File: src/rtl/bloom_pkg.sv
// Shared constants and types for the bloom/TPN datapath.
// Sizes for the page-number records and the drain FSM state type.
package bloom_pkg;

    localparam int NOP       = 4096;
    localparam int P_SIZE    = 12;
    localparam int PPB       = 64;
    localparam int NOB       = 64;
    localparam int NOP_WIDTH = 12;
    localparam int B_SIZE    = 768;
    localparam int CNT_W     = 7;
    localparam int TOTAL_W   = 13;

    typedef logic [NOP_WIDTH-1:0] tpn_t;

    typedef enum logic {
        IDLE  = 1'b0,
        DRAIN = 1'b1
    } drain_state_e;

    // Records never hold more than PPB entries; larger counts are clipped.
    function automatic logic [CNT_W-1:0] clip_cnt(input logic [CNT_W-1:0] c);
        return (c > CNT_W'(PPB)) ? CNT_W'(PPB) : c;
    endfunction

endpackage

File: src/rtl/tpn_shift_reg.sv
// Holding register for one block record: loads the packed TPN array and
// shifts it out one 12-bit entry at a time, tracking the remaining count.
module tpn_shift_reg
    import bloom_pkg::*;
(
    input  logic              clk,
    input  logic              rst,
    input  logic              load_i,
    input  logic              shift_i,
    input  logic [B_SIZE-1:0] arr_i,
    input  logic [CNT_W-1:0]  cnt_i,
    input  logic              last_i,
    output tpn_t              head_o,
    output logic [CNT_W-1:0]  remain_o,
    output logic              last_o
);

    logic [B_SIZE-1:0] arr_q, arr_d;
    logic [CNT_W-1:0]  cnt_q, cnt_d;
    logic              last_q, last_d;

    always_comb begin
        arr_d  = arr_q;
        cnt_d  = cnt_q;
        last_d = last_q;
        if (load_i) begin
            arr_d  = arr_i;
            cnt_d  = cnt_i;
            last_d = last_i;
        end else if (shift_i && (cnt_q != '0)) begin
            arr_d = arr_q >> NOP_WIDTH;
            cnt_d = cnt_q - CNT_W'(1);
        end
    end

    always_ff @(posedge clk or negedge rst) begin
        if (!rst) begin
            arr_q  <= '0;
            cnt_q  <= '0;
            last_q <= 1'b0;
        end else begin
            arr_q  <= arr_d;
            cnt_q  <= cnt_d;
            last_q <= last_d;
        end
    end

    assign head_o   = arr_q[NOP_WIDTH-1:0];
    assign remain_o = cnt_q;
    // Only the final remaining entry of a last-block record carries the flag.
    assign last_o   = last_q && (cnt_q == CNT_W'(1));

endmodule

File: src/rtl/tpn_drain.sv
// Drains per-block match records into a stream of single TPNs.
// Optional TPN_DRAIN_STATS_EN macro enables the per-scan total_cnt counter.
module tpn_drain
    import bloom_pkg::*;
(
    input  logic               clk,
    input  logic               rst,
    input  logic               in_valid,
    output logic               in_ready,
    input  logic [B_SIZE-1:0]  in_tpn_arr,
    input  logic [CNT_W-1:0]   in_cnt,
    input  logic               in_last,
    output logic               out_valid,
    input  logic               out_ready,
    output tpn_t               out_tpn,
    output logic               out_last,
    output logic               scan_done,
    output logic [TOTAL_W-1:0] total_cnt,
    output drain_state_e       dbg_state
);

    // Handshakes: a transfer happens on a rising edge where valid && ready;
    // valid never waits for ready, and out_* holds steady until accepted.
    drain_state_e     state_q;
    logic             scan_done_q;
    logic             in_fire, capture, out_fire, final_fire, set_done;
    tpn_t             head;
    logic [CNT_W-1:0] remain;
    logic             head_last;

    assign in_ready   = (state_q == IDLE);
    assign in_fire    = in_valid && in_ready;
    assign capture    = in_fire && (in_cnt != '0);
    assign out_valid  = (state_q == DRAIN);
    assign out_fire   = out_valid && out_ready;
    assign final_fire = out_fire && (remain == CNT_W'(1));
    assign set_done   = (in_fire && (in_cnt == '0) && in_last) ||
                        (final_fire && head_last);

    tpn_shift_reg u_shift (
        .clk      (clk),
        .rst      (rst),
        .load_i   (capture),
        .shift_i  (out_fire),
        .arr_i    (in_tpn_arr),
        .cnt_i    (clip_cnt(in_cnt)),
        .last_i   (in_last),
        .head_o   (head),
        .remain_o (remain),
        .last_o   (head_last)
    );

    always_ff @(posedge clk or negedge rst) begin
        if (!rst) begin
            state_q     <= IDLE;
            scan_done_q <= 1'b0;
        end else begin
            scan_done_q <= set_done;
            case (state_q)
                IDLE:    if (capture) state_q <= DRAIN;
                DRAIN:   if (final_fire) state_q <= IDLE;
                default: state_q <= IDLE;
            endcase
        end
    end

    assign out_tpn   = head;
    assign out_last  = out_valid && head_last;
    assign scan_done = scan_done_q;
    assign dbg_state = state_q;

`ifdef TPN_DRAIN_STATS_EN
    logic [TOTAL_W-1:0] total_q;
    logic               clear_pend_q;

    // The count of a finished scan stays visible until the next scan starts.
    always_ff @(posedge clk or negedge rst) begin
        if (!rst) begin
            total_q      <= '0;
            clear_pend_q <= 1'b0;
        end else if (capture && clear_pend_q) begin
            total_q      <= '0;
            clear_pend_q <= 1'b0;
        end else begin
            if (set_done) clear_pend_q <= 1'b1;
            if (out_fire && (total_q < TOTAL_W'(NOP))) total_q <= total_q + TOTAL_W'(1);
        end
    end

    assign total_cnt = total_q;
`else
    assign total_cnt = '0;
`endif

endmodule

File: config.mk
export PLATFORM = ihp-sg13g2
export DESIGN_NAME = tpn_drain
export DESIGN_NICKNAME = d
export VERILOG_FILES = /design/src/rtl/bloom_pkg.sv /design/src/rtl/tpn_shift_reg.sv /design/src/rtl/tpn_drain.sv
export SDC_FILE = /design/constraint.sdc
export NUM_CORES = 2
export LEC_CHECK = 0
export BUFFER_PORTS_ARGS = -buffer_cell sg13g2_buf_1
export CORE_UTILIZATION = 57
export CTS_BUF_LIST = sg13g2_buf_8 sg13g2_buf_16
export CTS_CLUSTER_SIZE = 7
export DETAILED_ROUTE_END_ITERATION = 8
export PLACE_DENSITY = 0.9
export SYNTH_ARGS = -nofsm -noshare
export SYNTH_HDL_FRONTEND = slang
export SYNTH_SLANG_ARGS = --single-unit
File: constraint.sdc
create_clock -name clk -period 2.1 [get_ports clk]
set_clock_uncertainty 0.15 [all_clocks]
set_input_delay 0.315 -clock clk [delete_from_list [all_inputs] [get_ports clk]]
set_output_delay 0.315 -clock clk [all_outputs]
set_load 0.01 [all_outputs]
==> results.py <==
metrics = {
    "die": {
        "die_area_um2": 156000,
        "fp-row-count": 94,
        "die_width_um": 394,
        "start_util": 0.577,
        "io_pins": 810,
        "die_h_um": 394,
        "core_area_um2": 128000,
        "tap_cells": 0,
    },
    "final_layout": {
        "instances_no_fill": 6333,
        "area_delta_synth_final_pct": 30.2,
        "fin_util": 0.752,
        "drive_above_1_share": 0.135,
        "layout.nets": 7110,
        "fillers": 4319,
        "final_area_um2": 95900,
        "regArea_um2": 38100,
        "multiInputGateArea_um2": 23600,
    },
    "setup_path": {
        "r2r_cells": 9,
        "critPathArrivalTime_ns": 2.20,
        "endpoint_kind": "flop",
        "path_class": "in -> reg",
        "worstSetupStartpointType": "input port",
        "critPathMaxFanout": 8,
        "required_ns": 2.11,
        "r2r_slack_ns": -0.03,
    },
    "clocking": {
        "cts.sink_count": 778,
        "cts_buffers": 129,
        "path_clk_slew_ns": 0.03,
        "htree_levels": 4,
        "cts_tree": "built",
        "cts-root-buf": "buf_16",
        "ctsLongestPathBuffers": 3,
        "clock_latency_ns": 0.37,
    },
    "global_routing": {
        "grt_pass1_vias": 43900,
        "grt_pass1_wl_mm": 381,
        "antenna_found_initial": 7,
        "grt_max_degree": 17,
        "track_usage": 0.219,
        "grt-ovfl-total": 0,
    },
    "power_and_ir_drop": {
        "combPwrFrac": 0.255,
        "p_int_mw": 45.6,
        "pwr-share-seq": 0.529,
        "power_mw": 65.3,
        "clockPowerShare": 0.216,
        "peakVddDrop_mv": 14.9,
        "power_density_nw_per_um2": 681,
        "sw_frac_of_total": 0.302,
        "p_leak_nw": 3050,
        "netSwitchingPower_mw": 19.8,
    },
    "yosys": {
        "ys_ff_latch": 778,
        "synthCells": 4276,
        "yosysUniqueCellTypes": 31,
        "synth_area_um2": 73600,
        "seq_area_frac_synth": 0.518,
        "synth.avg_cell_area_um2": 17.2,
        "synth-main-ff-cell": "dfrbpq_1",
        "yosysWarnings": 1,
    },
    "timing": {
        "fanout_violations": 1,
        "finalCriticalPeriod_ns": 2.18,
        "fmaxAchievable_mhz": 458,
        "period_share": 1.04,
        "setup_slack_ns": -0.0835,
        "final-setup-viol-count": 6,
        "finalMaxSlewViolations": 0,
        "tightest_slew_ns": 0.336,
        "slew-limit-headroom": 0.866,
        "hold_viol": 0,
    },
    "drt": {
        "ant_nets": 0,
        "drt-total-wl_mm": 276,
        "wl_metal4_mm": 60.9,
        "drtPass1Iterations": 8,
        "via_per_inst": 7.58,
        "dr_wl_metal3_mm": 98.2,
        "top_layer": "Metal5",
        "drt_iter0_drc": 7552,
        "wl_metal2_mm": 114,
        "drc": 0,
        "routedWlPerCell_um": 43.6,
        "dr_total_vias": 48000,
    },
    "min_path": {
        "worstHoldPathType": "in -> reg",
        "hold-path-cell-count": 3,
    },
    "place": {
        "placed_cells": 5457,
        "place.gp.congestion": 0.612,
        "placed_area_um2": 77800,
        "dpl.hpwl_mm": 148,
        "portBuffers": 796,
    },
    "flow_run": {
        "drv_cap": 0,
    },
    "outcome": {
        "status": "finished, violations left",
        "violations": "max-fanout violations, negative setup slack",
    },
}
[cell usage after synthesis, drive strengths merged, types with 3 or more instances]
cell type,count,area (um2)
dfrbpq,778,38100
inv,774,4210
nand2,773,7790
a21oi,761,6910
a22oi,757,8210
buf,379,7760
o21ai,19,172
mux2,5,90.7
nor3,5,52.6
a21o,4,52.6
nor4,4,65.3
nand2b,3,32.7
or2,3,27.2
[per-stage QoR]
step | setup slack (ns) | setup TNS (ns) | hold WS (ns)
6_report | -0.0835 | -0.261 | 0.0526
5_1_grt | -0.0375 | -0.0611 | 0.00934
4_1_cts | 0.0964 | 0 | 0.00115
3_5_place_dp | -0.0782 | -0.962 | 0.134
3_3_place_gp | 0.217 | 0 | 0.129
2_1_floorplan | 0.746 | 0 | 0.119
[worst paths after layout]
kind | start | endpoint
max | in_cnt[3] | u_shift.arr_q[62]$_DFFE_PN0P_
max in group asynchronous | rst | u_shift.arr_q[333]$_DFFE_PN0P_
max reg2reg | dbg_state$_DFF_PN0_ | u_shift.arr_q[125]$_DFFE_PN0P_
min in group asynchronous | rst | u_shift.remain_o[4]$_DFFE_PN0P_
min reg2reg | u_shift.arr_q[467]$_DFFE_PN0P_ | u_shift.arr_q[467]$_DFFE_PN0P_
min | in_tpn_arr[2] | u_shift.arr_q[2]$_DFFE_PN0P_
[critical path: stages]
cell and delay, ns:
dlygate4sd3_1 0.38, buf_1 0.11, nor3_2 0.17, a21oi_2 0.16
buf_8 0.15, buf_4 0.11, buf_1 0.10, buf_2 0.14
buf_2 0.15, buf_1 0.17, a22oi_1 0.24
[flip-flops by register name (all words and copies together) (netlist names)]
register / count
dbg_state: 1
scan_done: 1
u_shift.arr_q: 768
u_shift.last_q: 1
u_shift.remain_o: 7
[cell usage in the layout, fill, tap and decap left out, types with 3 or more instances in the layout]
master	n
antennanp	3
nor3_1	3
buf_4	12
dlygate4sd3_1	738
buf_16	133
nand2_2	602
buf_2	78
buf_8	20
nand2_1	171
a21oi_1	759
a22oi_1	757
a21o_1	3
or2_1	3
dfrbpq_1	778
inv_1	775
mux2_1	5
buf_1	1439
o21ai_1	19
tielo	13
[layout make-up]
type                            instances  area share
Clock inverter                          1   0.0000568
Sequential cell                       778       0.397
Inverter                              774      0.0439
Timing Repair Buffer                 2290       0.250
Antenna cell                            3    0.000170
Tie cell                               13    0.000984
Clock buffer                          130      0.0615
Multi-Input combinational cell       2344       0.246
[kinds of logic after synthesis]
kind of cell,share of synthesized area
compound gates,0.209
buf+inv,0.163
flops,0.518
mux,0.00123
other cells,0.0000986
simple gates,0.110
[what timing repair did]
item | in CTS | in global routing
gates resized for setup | 3 | 8
pin swaps | 0 | 4
hold buffers | 734 | 4
setup buffers | 0 | 4
setup endpoints to repair | 17 | 160
endpoints found under the hold margin | 734 | 4
[per-layer routing]
layer | up-vias | GRT usage
Metal5 | - | 0.00251
Metal1 | 19100 | -
Metal4 | 384 | 0.0960
Metal2 | 22500 | 0.537
Metal3 | 6071 | 0.275
[power groups by stage]
| stage | sequential [mW] | clock, mW | combinational [mW] |
|---|---|---|---|
| detailed placement | 33.8 | 0 | 13.0 |
| floorplan | 32.5 | 0 | 12.0 |
| global route | 34.8 | 14.5 | 17.6 |
| CTS | 33.8 | 13.5 | 14.3 |
| finish | 34.5 | 14.1 | 16.6 |
| global placement | 33.6 | 0 | 12.3 |
No activity file was read; power rests on OpenSTA's default activity.
